==> src/rtl/sprite_draw_scheduler_pkg.sv <==
// Shared definitions for the sprite draw scheduler: screen geometry in
// tiles, request record layout, sequencer state encoding and range check.
package sprite_draw_scheduler_pkg;

    localparam int TILE_COLS = 20;
    localparam int TILE_ROWS = 15;
    localparam int SPRITE_W  = 8;
    localparam int PIX_SHIFT = $clog2(SPRITE_W);
    localparam int ID_W      = 4;
    localparam int COL_W     = 5;
    localparam int ROW_W     = 4;
    localparam int REQ_W     = COL_W + ROW_W + ID_W;

    typedef enum logic [1:0] {
        ST_IDLE  = 2'd0,
        ST_ISSUE = 2'd1,
        ST_HOLD  = 2'd2
    } sched_state_t;

    typedef struct packed {
        logic [COL_W-1:0] col;
        logic [ROW_W-1:0] row;
        logic [ID_W-1:0]  id;
    } tile_req_t;

    function automatic logic tile_in_range(input tile_req_t r);
        return (r.col < COL_W'(TILE_COLS)) && (r.row < ROW_W'(TILE_ROWS));
    endfunction

endpackage

==> src/rtl/sprite_draw_scheduler_if.sv <==
// Request and draw-side signal bundle of the sprite draw scheduler.
// master = game logic / test side, slave = the scheduler itself.
interface sprite_draw_scheduler_if;
    import sprite_draw_scheduler_pkg::*;

    logic             a_valid;
    logic [COL_W-1:0] a_col;
    logic [ROW_W-1:0] a_row;
    logic [ID_W-1:0]  a_id;
    logic             a_ready;

    logic             b_valid;
    logic [COL_W-1:0] b_col;
    logic [ROW_W-1:0] b_row;
    logic [ID_W-1:0]  b_id;
    logic             b_ready;

    logic [7:0]       draw_x;
    logic [6:0]       draw_y;
    logic [ID_W-1:0]  draw_id;
    logic             begin_draw;
    logic             busy;
    logic             range_err;

    modport master (
        output a_valid, a_col, a_row, a_id,
        output b_valid, b_col, b_row, b_id,
        input  a_ready, b_ready,
        input  draw_x, draw_y, draw_id, begin_draw, busy, range_err
    );

    modport slave (
        input  a_valid, a_col, a_row, a_id,
        input  b_valid, b_col, b_row, b_id,
        output a_ready, b_ready,
        output draw_x, draw_y, draw_id, begin_draw, busy, range_err
    );

endinterface

==> src/rtl/sprite_draw_scheduler_fifo.sv <==
// Synchronous request FIFO: registered count, head is the combinational
// read of the oldest entry. Push and pop are ignored when full / empty.
module sprite_draw_scheduler_fifo #(
    parameter int DEPTH = 8,
    parameter int WIDTH = 13
) (
    input  logic                   i_clk,
    input  logic                   i_resetn,
    input  logic                   i_push,
    input  logic [WIDTH-1:0]       i_wdata,
    input  logic                   i_pop,
    output logic [WIDTH-1:0]       o_head,
    output logic [$clog2(DEPTH):0] o_count
);
    localparam int AW = $clog2(DEPTH);
    localparam logic [AW:0] C_FULL = (AW+1)'(DEPTH);

    logic [WIDTH-1:0] r_mem [DEPTH];
    logic [AW-1:0]    r_wr_ptr;
    logic [AW-1:0]    r_rd_ptr;
    logic [AW:0]      r_count;
    logic             w_do_push;
    logic             w_do_pop;

    assign w_do_push = i_push && (r_count != C_FULL);
    assign w_do_pop  = i_pop && (r_count != '0);
    assign o_head    = r_mem[r_rd_ptr];
    assign o_count   = r_count;

    // Storage array; contents need no reset since count gates every read.
    always_ff @(posedge i_clk) begin
        if (w_do_push) begin
            r_mem[r_wr_ptr] <= i_wdata;
        end
    end

    // Pointers wrap naturally because DEPTH is a power of two.
    always_ff @(posedge i_clk) begin
        if (!i_resetn) begin
            r_wr_ptr <= '0;
            r_rd_ptr <= '0;
            r_count  <= '0;
        end else begin
            if (w_do_push) r_wr_ptr <= r_wr_ptr + 1'b1;
            if (w_do_pop)  r_rd_ptr <= r_rd_ptr + 1'b1;
            case ({w_do_push, w_do_pop})
                2'b10:   r_count <= r_count + 1'b1;
                2'b01:   r_count <= r_count - 1'b1;
                default: r_count <= r_count;
            endcase
        end
    end

endmodule

==> src/rtl/sprite_draw_scheduler.sv <==
// Sprite draw scheduler: round-robin arbiter for two tile-redraw requesters,
// range check, request FIFO and the sequencer that feeds sprite_draw one
// 8x8 sprite at a time.
// Optional full-screen sweep is enabled by defining SCHED_SWEEP_EN.
//
// state    | meaning
// ---------+-------------------------------------------------------------
// ST_IDLE  | waiting; pops FIFO head (or next sweep tile) into draw regs
// ST_ISSUE | begin_draw high for this single cycle
// ST_HOLD  | draw inputs held stable while sprite_draw plots its pixels
module sprite_draw_scheduler
    import sprite_draw_scheduler_pkg::*;
#(
    parameter int DEPTH       = 8,
    parameter int DRAW_CYCLES = 66
) (
    input  logic            i_clk,
    input  logic            i_resetn,
`ifdef SCHED_SWEEP_EN
    input  logic            i_sweep_start,
    input  logic [ID_W-1:0] i_sweep_id,
    output logic            o_sweep_busy,
`endif
    sprite_draw_scheduler_if.slave bus
);
    localparam int CW = $clog2(DEPTH) + 1;
    localparam int HW = $clog2(DRAW_CYCLES);
    localparam logic [CW-1:0] C_FULL      = CW'(DEPTH);
    localparam logic [HW-1:0] C_HOLD_LOAD = HW'(DRAW_CYCLES - 1);

    sched_state_t    r_state;
    sched_state_t    w_state_nxt;
    logic [HW-1:0]   r_hold_cnt;
    logic            r_rr_b;
    logic            r_range_err;
    logic [7:0]      r_draw_x;
    logic [6:0]      r_draw_y;
    logic [ID_W-1:0] r_draw_id;

    tile_req_t       w_req_a;
    tile_req_t       w_req_b;
    tile_req_t       w_req_sel;
    tile_req_t       w_head;
    logic [CW-1:0]   w_count;
    logic            w_has_room;
    logic            w_grant_a;
    logic            w_grant_b;
    logic            w_req_ok;
    logic            w_push;
    logic            w_drop;
    logic            w_pop;
    logic            w_sweep_busy;

    assign w_req_a    = {bus.a_col, bus.a_row, bus.a_id};
    assign w_req_b    = {bus.b_col, bus.b_row, bus.b_id};

    // Grant uses the registered count only: a pop in the same cycle does not
    // open a slot early.
    assign w_has_room = (w_count < C_FULL);
    assign w_grant_a  = bus.a_valid && w_has_room && (!bus.b_valid || !r_rr_b);
    assign w_grant_b  = bus.b_valid && w_has_room && (!bus.a_valid ||  r_rr_b);
    assign w_req_sel  = w_grant_b ? w_req_b : w_req_a;
    assign w_req_ok   = tile_in_range(w_req_sel);
    assign w_push     = (w_grant_a || w_grant_b) && w_req_ok;
    assign w_drop     = (w_grant_a || w_grant_b) && !w_req_ok;

    sprite_draw_scheduler_fifo #(
        .DEPTH (DEPTH),
        .WIDTH (REQ_W)
    ) u_fifo (
        .i_clk    (i_clk),
        .i_resetn (i_resetn),
        .i_push   (w_push),
        .i_wdata  (w_req_sel),
        .i_pop    (w_pop),
        .o_head   (w_head),
        .o_count  (w_count)
    );

    // Round-robin pointer moves to the loser only when both requested.
    always_ff @(posedge i_clk) begin
        if (!i_resetn) begin
            r_rr_b      <= 1'b0;
            r_range_err <= 1'b0;
        end else begin
            r_range_err <= w_drop;
            if (w_grant_a && bus.b_valid) begin
                r_rr_b <= 1'b1;
            end else if (w_grant_b && bus.a_valid) begin
                r_rr_b <= 1'b0;
            end
        end
    end

`ifdef SCHED_SWEEP_EN
    logic             r_sw_busy;
    logic             r_sw_last_issued;
    logic [COL_W-1:0] r_sw_col;
    logic [ROW_W-1:0] r_sw_row;
    logic [ID_W-1:0]  r_sw_id;
    logic             w_sweep_pending;
    logic             w_take_sweep;
    logic             w_hold_done;

    assign w_sweep_pending = r_sw_busy && !r_sw_last_issued;
    assign w_hold_done     = (r_state == ST_HOLD) && (r_hold_cnt == '0);
    assign w_sweep_busy    = r_sw_busy;
    assign o_sweep_busy    = r_sw_busy;

    // Sweep arm, row-major tile walk, and release once the last tile's hold ends.
    always_ff @(posedge i_clk) begin
        if (!i_resetn) begin
            r_sw_busy        <= 1'b0;
            r_sw_last_issued <= 1'b0;
            r_sw_col         <= '0;
            r_sw_row         <= '0;
            r_sw_id          <= '0;
        end else if (i_sweep_start && !r_sw_busy) begin
            r_sw_busy        <= 1'b1;
            r_sw_last_issued <= 1'b0;
            r_sw_col         <= '0;
            r_sw_row         <= '0;
            r_sw_id          <= i_sweep_id;
        end else begin
            if (w_take_sweep) begin
                if (r_sw_col == COL_W'(TILE_COLS - 1)) begin
                    r_sw_col <= '0;
                    if (r_sw_row == ROW_W'(TILE_ROWS - 1)) begin
                        r_sw_last_issued <= 1'b1;
                    end else begin
                        r_sw_row <= r_sw_row + 1'b1;
                    end
                end else begin
                    r_sw_col <= r_sw_col + 1'b1;
                end
            end
            if (w_hold_done && r_sw_last_issued) begin
                r_sw_busy        <= 1'b0;
                r_sw_last_issued <= 1'b0;
            end
        end
    end
`else
    assign w_sweep_busy = 1'b0;
`endif

    // Sequencer next-state: a pending sweep outranks the FIFO at IDLE.
    always_comb begin
        w_state_nxt = r_state;
        w_pop       = 1'b0;
`ifdef SCHED_SWEEP_EN
        w_take_sweep = 1'b0;
`endif
        case (r_state)
            ST_IDLE: begin
`ifdef SCHED_SWEEP_EN
                if (w_sweep_pending) begin
                    w_take_sweep = 1'b1;
                    w_state_nxt  = ST_ISSUE;
                end else
`endif
                if (w_count != '0) begin
                    w_pop       = 1'b1;
                    w_state_nxt = ST_ISSUE;
                end
            end
            ST_ISSUE: w_state_nxt = ST_HOLD;
            ST_HOLD: begin
                if (r_hold_cnt == '0) w_state_nxt = ST_IDLE;
            end
            default: w_state_nxt = ST_IDLE;
        endcase
    end

    // State register and hold timer (down-count to zero = DRAW_CYCLES in HOLD).
    always_ff @(posedge i_clk) begin
        if (!i_resetn) begin
            r_state    <= ST_IDLE;
            r_hold_cnt <= '0;
        end else begin
            r_state <= w_state_nxt;
            if (r_state == ST_ISSUE) begin
                r_hold_cnt <= C_HOLD_LOAD;
            end else if ((r_state == ST_HOLD) && (r_hold_cnt != '0)) begin
                r_hold_cnt <= r_hold_cnt - 1'b1;
            end
        end
    end

    // Draw inputs load on selection and stay put until the next selection.
    always_ff @(posedge i_clk) begin
        if (!i_resetn) begin
            r_draw_x  <= '0;
            r_draw_y  <= '0;
            r_draw_id <= '0;
        end else if (w_pop) begin
            r_draw_x  <= {w_head.col, {PIX_SHIFT{1'b0}}};
            r_draw_y  <= {w_head.row, {PIX_SHIFT{1'b0}}};
            r_draw_id <= w_head.id;
        end
`ifdef SCHED_SWEEP_EN
        else if (w_take_sweep) begin
            r_draw_x  <= {r_sw_col, {PIX_SHIFT{1'b0}}};
            r_draw_y  <= {r_sw_row, {PIX_SHIFT{1'b0}}};
            r_draw_id <= r_sw_id;
        end
`endif
    end

    assign bus.a_ready    = w_grant_a;
    assign bus.b_ready    = w_grant_b;
    assign bus.draw_x     = r_draw_x;
    assign bus.draw_y     = r_draw_y;
    assign bus.draw_id    = r_draw_id;
    assign bus.begin_draw = (r_state == ST_ISSUE);
    assign bus.range_err  = r_range_err;
    assign bus.busy       = (w_count != '0) || (r_state != ST_IDLE) || w_sweep_busy;

endmodule
==> src/flat_wrapper.sv <==
// flat-port wrapper written by rule: the top's interface ports become plain ports
module sprite_draw_scheduler_flat import sprite_draw_scheduler_pkg::*;
#(
    parameter int DEPTH       = 8,
    parameter int DRAW_CYCLES = 66
)
  (i_clk, i_resetn, bus_a_valid, bus_a_col, bus_a_row, bus_a_id, bus_b_valid, bus_b_col, bus_b_row, bus_b_id, bus_a_ready, bus_b_ready, bus_draw_x, bus_draw_y, bus_draw_id, bus_begin_draw, bus_busy, bus_range_err);
  sprite_draw_scheduler_if bus_i ();
  input  logic i_clk;
  input  logic i_resetn;
  input wire logic [$bits(bus_i.a_valid)-1:0] bus_a_valid;
  input wire logic [$bits(bus_i.a_col)-1:0] bus_a_col;
  input wire logic [$bits(bus_i.a_row)-1:0] bus_a_row;
  input wire logic [$bits(bus_i.a_id)-1:0] bus_a_id;
  input wire logic [$bits(bus_i.b_valid)-1:0] bus_b_valid;
  input wire logic [$bits(bus_i.b_col)-1:0] bus_b_col;
  input wire logic [$bits(bus_i.b_row)-1:0] bus_b_row;
  input wire logic [$bits(bus_i.b_id)-1:0] bus_b_id;
  output wire logic [$bits(bus_i.a_ready)-1:0] bus_a_ready;
  output wire logic [$bits(bus_i.b_ready)-1:0] bus_b_ready;
  output wire logic [$bits(bus_i.draw_x)-1:0] bus_draw_x;
  output wire logic [$bits(bus_i.draw_y)-1:0] bus_draw_y;
  output wire logic [$bits(bus_i.draw_id)-1:0] bus_draw_id;
  output wire logic [$bits(bus_i.begin_draw)-1:0] bus_begin_draw;
  output wire logic [$bits(bus_i.busy)-1:0] bus_busy;
  output wire logic [$bits(bus_i.range_err)-1:0] bus_range_err;
  assign bus_i.a_valid = bus_a_valid;
  assign bus_i.a_col = bus_a_col;
  assign bus_i.a_row = bus_a_row;
  assign bus_i.a_id = bus_a_id;
  assign bus_i.b_valid = bus_b_valid;
  assign bus_i.b_col = bus_b_col;
  assign bus_i.b_row = bus_b_row;
  assign bus_i.b_id = bus_b_id;
  assign bus_a_ready = bus_i.a_ready;
  assign bus_b_ready = bus_i.b_ready;
  assign bus_draw_x = bus_i.draw_x;
  assign bus_draw_y = bus_i.draw_y;
  assign bus_draw_id = bus_i.draw_id;
  assign bus_begin_draw = bus_i.begin_draw;
  assign bus_busy = bus_i.busy;
  assign bus_range_err = bus_i.range_err;
  sprite_draw_scheduler #(.DEPTH(DEPTH), .DRAW_CYCLES(DRAW_CYCLES)) u_core (.i_clk(i_clk), .i_resetn(i_resetn), .bus(bus_i));
endmodule
==> config.mk <==
export PLATFORM = asap7
export DESIGN_NAME = sprite_draw_scheduler_flat
export DESIGN_NICKNAME = d
export VERILOG_FILES = /design/src/rtl/sprite_draw_scheduler_pkg.sv /design/src/rtl/sprite_draw_scheduler_if.sv /design/src/rtl/sprite_draw_scheduler_fifo.sv /design/src/rtl/sprite_draw_scheduler.sv /design/src/flat_wrapper.sv
export SDC_FILE = /design/constraint.sdc
export NUM_CORES = 1
export LEC_CHECK = 0
export BUFFER_PORTS_ARGS = -buffer_cell BUFx4_ASAP7_75t_R
export CAP_MARGIN = 25
export CORE_ASPECT_RATIO = 0.6
export CORE_UTILIZATION = 35
export CORNER = BC
export CTS_CLUSTER_SIZE = 12
export DETAILED_ROUTE_END_ITERATION = 6
export REMOVE_ABC_BUFFERS = 1
export SLEW_MARGIN = 20
export SYNTH_ARGS = -nofsm -noshare
export SYNTH_HDL_FRONTEND = slang
export SYNTH_HIERARCHICAL = 1
export SYNTH_MINIMUM_KEEP_SIZE = 0
export SYNTH_SLANG_ARGS = --single-unit
==> constraint.sdc <==
# times in ps, capacitances in fF
create_clock -name i_clk -period 320 [get_ports i_clk]
set_input_delay 48 -clock i_clk [delete_from_list [all_inputs] [get_ports i_clk]]
set_output_delay 48 -clock i_clk [all_outputs]
set_load 5 [all_outputs]
# --- Yosys cells after proc, flatten, opt, wreduce, memory -nomap -nowiden ---
# Memory sizes are Yosys's and may differ from the RTL's. A register that Yosys moved wholly into a read port is not among the register bits.
# Cells that the tools add are included.
word_totals:
  inputBits: 30
  n_memories: 1
  ramBits: 104
  rom_bits: 0
  reg_bits: 21
  latchBits: 0
mem_list:
  columns: ["name", "words", "width", "read_ports", "rd_clocked_by_memory_dff", "wr", "line_no", "text"]
  rows:
  - ["u_core.u_fifo.r_mem", 8, 13, 1, 1, 1, "sprite_draw_scheduler_fifo.sv:18", "logic [WIDTH-1:0] r_mem [DEPTH];"]
op_classes:
  n_addsub: 5
  n_lt_le_gt_ge: 3
  reduce_logical: 31
  n_eq_ne: 7
  n_shift: 0
  div: 0
  mux: 13
  bitwise: 1
  mul: 0
ops:
  columns: ["operator", "n"]
  rows:
  - ["2-to-1 mux 7 bit", 2]
  - ["2-to-1 mux 13 bit", 1]
  - ["logical AND 1 bit", 12]
  - ["< comparator 4 bit, second input constant", 2]
  - ["case mux 4 bit (2 select lines)", 1]
  - ["nonzero test 2 bit", 4]
  - ["logical NOT 7 bit", 1]
  - ["nonzero test 7 bit", 1]
  - ["subtractor 7 x 1 -> 7 bit, second input constant", 1]
  - ["adder 3 x 1 -> 3 bit, second input constant", 2]
  - ["2-to-1 mux 1 bit", 6]
  - ["case mux 2 bit (3 select lines)", 1]
  - ["logical NOT 1 bit", 5]
  - ["< comparator 5 bit, second input constant", 1]
  - ["adder 4 x 1 -> 4 bit, second input constant", 1]
  - ["== test 2 x 1 -> 1 bit, second input constant", 2]
  - ["== test 2 bit, second input constant", 2]
  - ["logical OR 1 bit", 4]
  - ["2-to-1 mux 2 bit", 2]
  - ["inequality test 4 bit, second input constant", 1]
  - ["nonzero test 4 bit", 1]
  - ["subtractor 4 x 1 -> 4 bit, second input constant", 1]
  - ["logical NOT 2 bit", 1]
  - ["inequality test 2 x 1 -> 1 bit, second input constant", 1]
  - ["other kinds (4)", 4]

# --- Longest topological paths before layout ---
logic_depth:
  ltp_word: 10
  mapped_depth: 14

# --- By module ---
# Netlist, hierarchy kept.
by_module_without_submodules:
  columns: ["mod", "area_each_um2", "cells_per_inst", "instances"]
  rows:
  - ["sprite_draw_scheduler_fifo", 84.200, 633, 1]
  - ["sprite_draw_scheduler", 19.814, 167, 1]

# --- Least setup slack after synthesis ---
# OpenSTA, ideal clock, no wires.
synth_timing:
  path_type: "reg2reg"
  startpoint: "reg u_core.u_fifo.r_count[3], in the netlist u_core/u_fifo/o_count[3]"
  endpoint: "reg u_core.u_fifo.r_count[2], in the netlist u_core/u_fifo/o_count[2]"
  stages_incl_launch_ff: 15
  t_arrival_ps: 296.3
  path_slack_ps: 15.9
  cell_sequence: "DFFHQNx1 BUFx8 INVx1 INVx1 AND4x1 OA221x2 NOR3x1 BUFx3 OAI21x1 OA211x2 FAx1 INVx1 OA211x2 AO22x1 AO21x1"
synth_via:
  elab_chain_len: 10
  word_cells_on_any_way: 21
  cone_classes: "order compare (3); eq/ne (3); mux (4); reduce/logical (11)"
synth_rtl:
  columns: ["item", "line_no", "text"]
  rows:
  - ["start: declaration", "sprite_draw_scheduler_fifo.sv:21", "logic [AW:0] r_count;"]
  - ["start signal: assignment", "sprite_draw_scheduler_fifo.sv:47", "2'b10: r_count <= r_count + 1'b1;"]
  - ["start signal: assignment", "sprite_draw_scheduler_fifo.sv:48", "2'b01: r_count <= r_count - 1'b1;"]
  - ["start signal: assignment", "sprite_draw_scheduler_fifo.sv:49", "default: r_count <= r_count;"]
  - ["< comparator 4 bit *", "sprite_draw_scheduler.sv:59", "assign w_has_room = (w_count < C_FULL);"]
  - ["logical AND 1 bit (2 in a row)", "sprite_draw_scheduler.sv:61", "assign w_grant_b = bus.b_valid && w_has_room && (!bus.a_valid || r_rr_b);"]
  - ["2-to-1 mux 13 bit", "sprite_draw_scheduler.sv:62", "assign w_req_sel = w_grant_b ? w_req_b : w_req_a;"]
  - ["< comparator 5 bit / < comparator 4 bit (equally long branches)", "sprite_draw_scheduler_pkg.sv:27", "return (r.col < COL_W'(TILE_COLS)) && (r.row < ROW_W'(TILE_ROWS));"]
  - ["logical AND 1 bit", "sprite_draw_scheduler_pkg.sv:27", null]
  - ["logical AND 1 bit *", "sprite_draw_scheduler.sv:64", "assign w_push = (w_grant_a || w_grant_b) && w_req_ok;"]
  - ["net u_core.w_push", "sprite_draw_scheduler.sv:49", "logic w_push;"]
  - ["logical AND 1 bit *", "sprite_draw_scheduler_fifo.sv:25", "assign w_do_push = i_push && (r_count != C_FULL);"]
  - ["== test 2 x 1 -> 1 bit / == test 2 bit (equally long branches)", "sprite_draw_scheduler_fifo.sv:46", "case ({w_do_push, w_do_pop})"]
  - ["case mux 4 bit (2 select lines) / nonzero test 2 bit (equally long branches)", null, null]
# Mark *: on every way through the listed nets, which the timed path passes. The rest lies on a longest branch.
# A chain may end at the register's enable or synchronous reset.

# --- Worst setup path after layout ---
# Same ends and word-level chain as after synthesis.

==> run summary <==
Status -> completed
Internal power -> 2.355 mW
Nets@finish -> 861
Switching Fraction -> 0.3129
Final period utilization -> 0.9348
GRT Util Overall -> 0.07708
Power per cell area -> 29910 mW/mm²
Final setup violation count -> 0
CP top delay family -> compound AO/OA/AOI/OAI gates
Area growth syn-to-layout -> 10.15%
Drt pass-1 iters -> 3
Routed length on M2 -> 1039 µm
Die Area -> 372.4 µm²
Max-slew violation count -> 0
Root Buffer -> BUFx8
Clock transition at the registers of the reported paths -> 10 ps
Crit path time final -> 299.2 ps
Relative slew slack -> 0.6405
Reg2Reg Launch Point -> u_core/u_fifo/o_count[3]
WP data arrival -> 354 ps
Buffers on Ports -> 47
Yosys Warn Count -> 34
TritonCTS buffer count -> 17
Register area share after synthesis -> 0.3953
Cells traversed along the worst timing path -> INVx1 -> INVx1 -> AND4x1 -> OA221x2 -> NOR3x1 -> OAI21x1 -> OA211x2 -> FAx1 -> INVx1 -> OA211x2 -> AO22x1 -> AO21x1
Clock tree from TritonCTS -> built
WP buf/inv -> 3
Setup_tns -> 0 ps
Worst hold slack -> 27.20 ps
Worst hold endpoint -> u_core/u_fifo/o_count[1]
First-pass GRT wire length -> 3473 µm
Sink Count -> 141
Crit path max fanout -> 8
Number of remaining DRC errors -> 0
Io pins -> 54
Congestion Overflow GR -> 0
Hold path start -> i_resetn
Critical Path End Type -> register
Via Count -> 7198
Postcts setup bufs -> 0
Fmax -> 3.343 GHz
Diodes inserted -> 0
Core Region -> 293.6 µm²
RSZ-0062 raised after global routing -> no
DR WL M3 -> 1006 µm
Maximum buffer depth of the clock tree -> 2
CP max-delay cell -> DFFHQNx1
Placed insts -> 909
Fillers -> 1377
Flop2flop setup slack -> 21 ps
M4 wire length -> 174 µm
Routed WL per cell -> 2.427 µm
Most frequent CP cell -> INVx1
Max-cap violation count -> 0
Multi-input gate area -> 52.23 µm²
Die Y-Extent -> 15.35 µm
Number of cell rows -> 49
Largest net degree at the start of global routing -> 38
CTS H-tree depth -> 4
Register area -> 41.13 µm²
DRT antenna net count -> 0
Initial Utilization -> 0.3542
Mapped Area -> 104.0 µm²
Clock Power Share -> 0.275
DR vias/cell -> 7.657
Register share of total power -> 0.350
Final Wtd Congestion -> 0.5431
Die W -> 24.26 µm
Vias in the first global route -> 6392
Worst r2r path cells -> 12
Hold_buf cts -> 0
Switching power -> 1.072 mW
Hold/Removal Path Class -> input port to register
Crit path kind -> register to register
Worst-Skew Late Latency -> 60 ps
Final Hold Fails -> 0
Final Util -> 0.3902
Fin Clk Skew -> 5.858 ps
Actual transition at the worst max-transition pin -> 115.0 ps
Critical Path RT -> 375 ps
R2R Path End -> u_core/u_fifo/o_count[2]
DPL Wire Length -> 1461 µm
Mapped Avg Cell Area -> 0.1300 µm²
Non-filler instance count after layout -> 940
Synth cell types -> 44
DRT Wirelength -> 2281 µm
Hold Path Cell Cnt -> 2
Initial drt markers -> 118
Proportion of layout cells with a drive suffix above 1 -> 0.3622
FF+latch count, synth -> 141
Type of element launching the critical path -> register
LEAKAGE -> 75.45 nW
CP max stage delay -> 37 ps
Total power draw -> 3.427 mW
Peak VDD IR -> 6.894 mV
# resized after CTS -> 0
Combinational share of power -> 0.375
Cells after Synth -> 800
-- per-layer routing --
layer,track usage,up-vias,part of all wire
M1,-,2795,-
M2,0.1945,3982,0.46
M3,0.1401,348,0.44
M4,0.01904,73,0.076
M5,0.02325,0,0.026
M6,0,0,0
M7,0,-,0
-- power by group through the flow --
stage | registers (mW) | clock network, mW | logic (mW)
final | 1.20 | 0.944 | 1.28
after global routing | 1.21 | 0.977 | 1.35
after CTS | 1.20 | 0.952 | 1.29
after detailed placement | 1.22 | 0 | 1.29
after global placement | 1.22 | 0 | 1.29
after floorplan | 1.26 | 0 | 1.02
-- cells in the mapped netlist (all sizes together) --
cell | count | area share
AND2 | 36 | 0.031
AND3 | 32 | 0.027
AND4 | 8 | 0.0084
AND5 | 1 | 0.0011
AO21 | 132 | 0.12
AO22 | 1 | 0.0013
AO33 | 1 | 0.0014
AOI21 | 80 | 0.090
AOI211 | 1 | 0.0017
AOI221 | 1 | 0.0020
BUF | 66 | 0.068
DFFHQN | 141 | 0.40
FA | 1 | 0.0020
INV | 80 | 0.034
NAND2 | 47 | 0.040
NAND3 | 2 | 0.0043
NOR2 | 5 | 0.0048
NOR3 | 1 | 0.0015
OA21 | 21 | 0.021
OA211 | 66 | 0.074
OA221 | 1 | 0.0022
OA31 | 1 | 0.0021
OAI21 | 18 | 0.020
OR2 | 28 | 0.024
OR3 | 19 | 0.016
OR4 | 3 | 0.0029
OR5 | 1 | 0.0011
TIELO | 1 | 0.00042
XNOR2 | 3 | 0.0046
XOR2 | 2 | 0.0031
-- cell type report --
type,instances,area share
multi-input combinational,512,0.4558
timing repair buffer,72,0.06197
tie,6,0.002291
tap,98,0.02494
clock buffer,29,0.06388
clock inverter,2,0.001273
sequential,141,0.3590
inverter,80,0.03080
-- sequential cells by signal, summed over array words and instances, names as in the netlist, named ones only --
signal / flops
u_core/bus.draw_id: 4
u_core/bus.draw_x: 5
u_core/bus.draw_y: 4
u_core/bus.range_err: 1
u_core/r_hold_cnt: 7
u_core/r_rr_b: 1
u_core/r_state: 2
u_core/u_fifo/o_count: 4
u_core/u_fifo/r_mem: 104
u_core/u_fifo/r_rd_ptr: 3
u_core/u_fifo/r_wr_ptr: 3
-- worst max-delay path by stage --
stage                     cells past startpoint  slack [ps]                     start                         end
after floorplan                               8         -90  u_core/u_fifo/o_count[3]  u_core/u_fifo/r_mem[3][10]
after global placement                       12          16               bus_a_valid    u_core/u_fifo/o_count[2]
after detailed placement                     12          14               bus_a_valid    u_core/u_fifo/o_count[2]
after CTS                                    12          22  u_core/u_fifo/o_count[3]    u_core/u_fifo/o_count[2]
after global routing                         12          11  u_core/u_fifo/o_count[3]    u_core/u_fifo/o_count[2]
final                                        12          21  u_core/u_fifo/o_count[3]    u_core/u_fifo/o_count[2]
-- cell usage in the layout, fill, tap and decap left out, types with 6 or more instances in the layout --
cell type,count
DFFHQNx1,140
AO21x1,100
AOI21x1,80
INVx1,78
OA211x2,66
BUFx4,47
NAND2x1,46
AND2x2,35
AND3x1,32
AO21x2,32
OR2x2,28
BUFx3,23
OA21x2,21
OAI21x1,18
OR3x1,18
BUFx16f,16
TIELOx1,6
-- stage by stage --
stage | worst slack, ps | cell area (µm²)
after floorplan | -89.89 | 97.13
after global placement | 15.85 | 107.1
after detailed placement | 13.67 | 107.1
after CTS | 22.20 | 114.6
after global routing | 10.93 | 114.6
final | 20.85 | 114.6
-- cell families after synthesis --
logic type      count (synthesis)  synth area share
compound gates                323            0.3307
simple gates                  183            0.1618
buf+inv                       146            0.1022
flops                         141            0.3953
xor+xnor                        5          0.007710
fa+ha+maj                       1          0.001962
other cells                     1         0.0004205
Power figures use the tool's default switching activity.
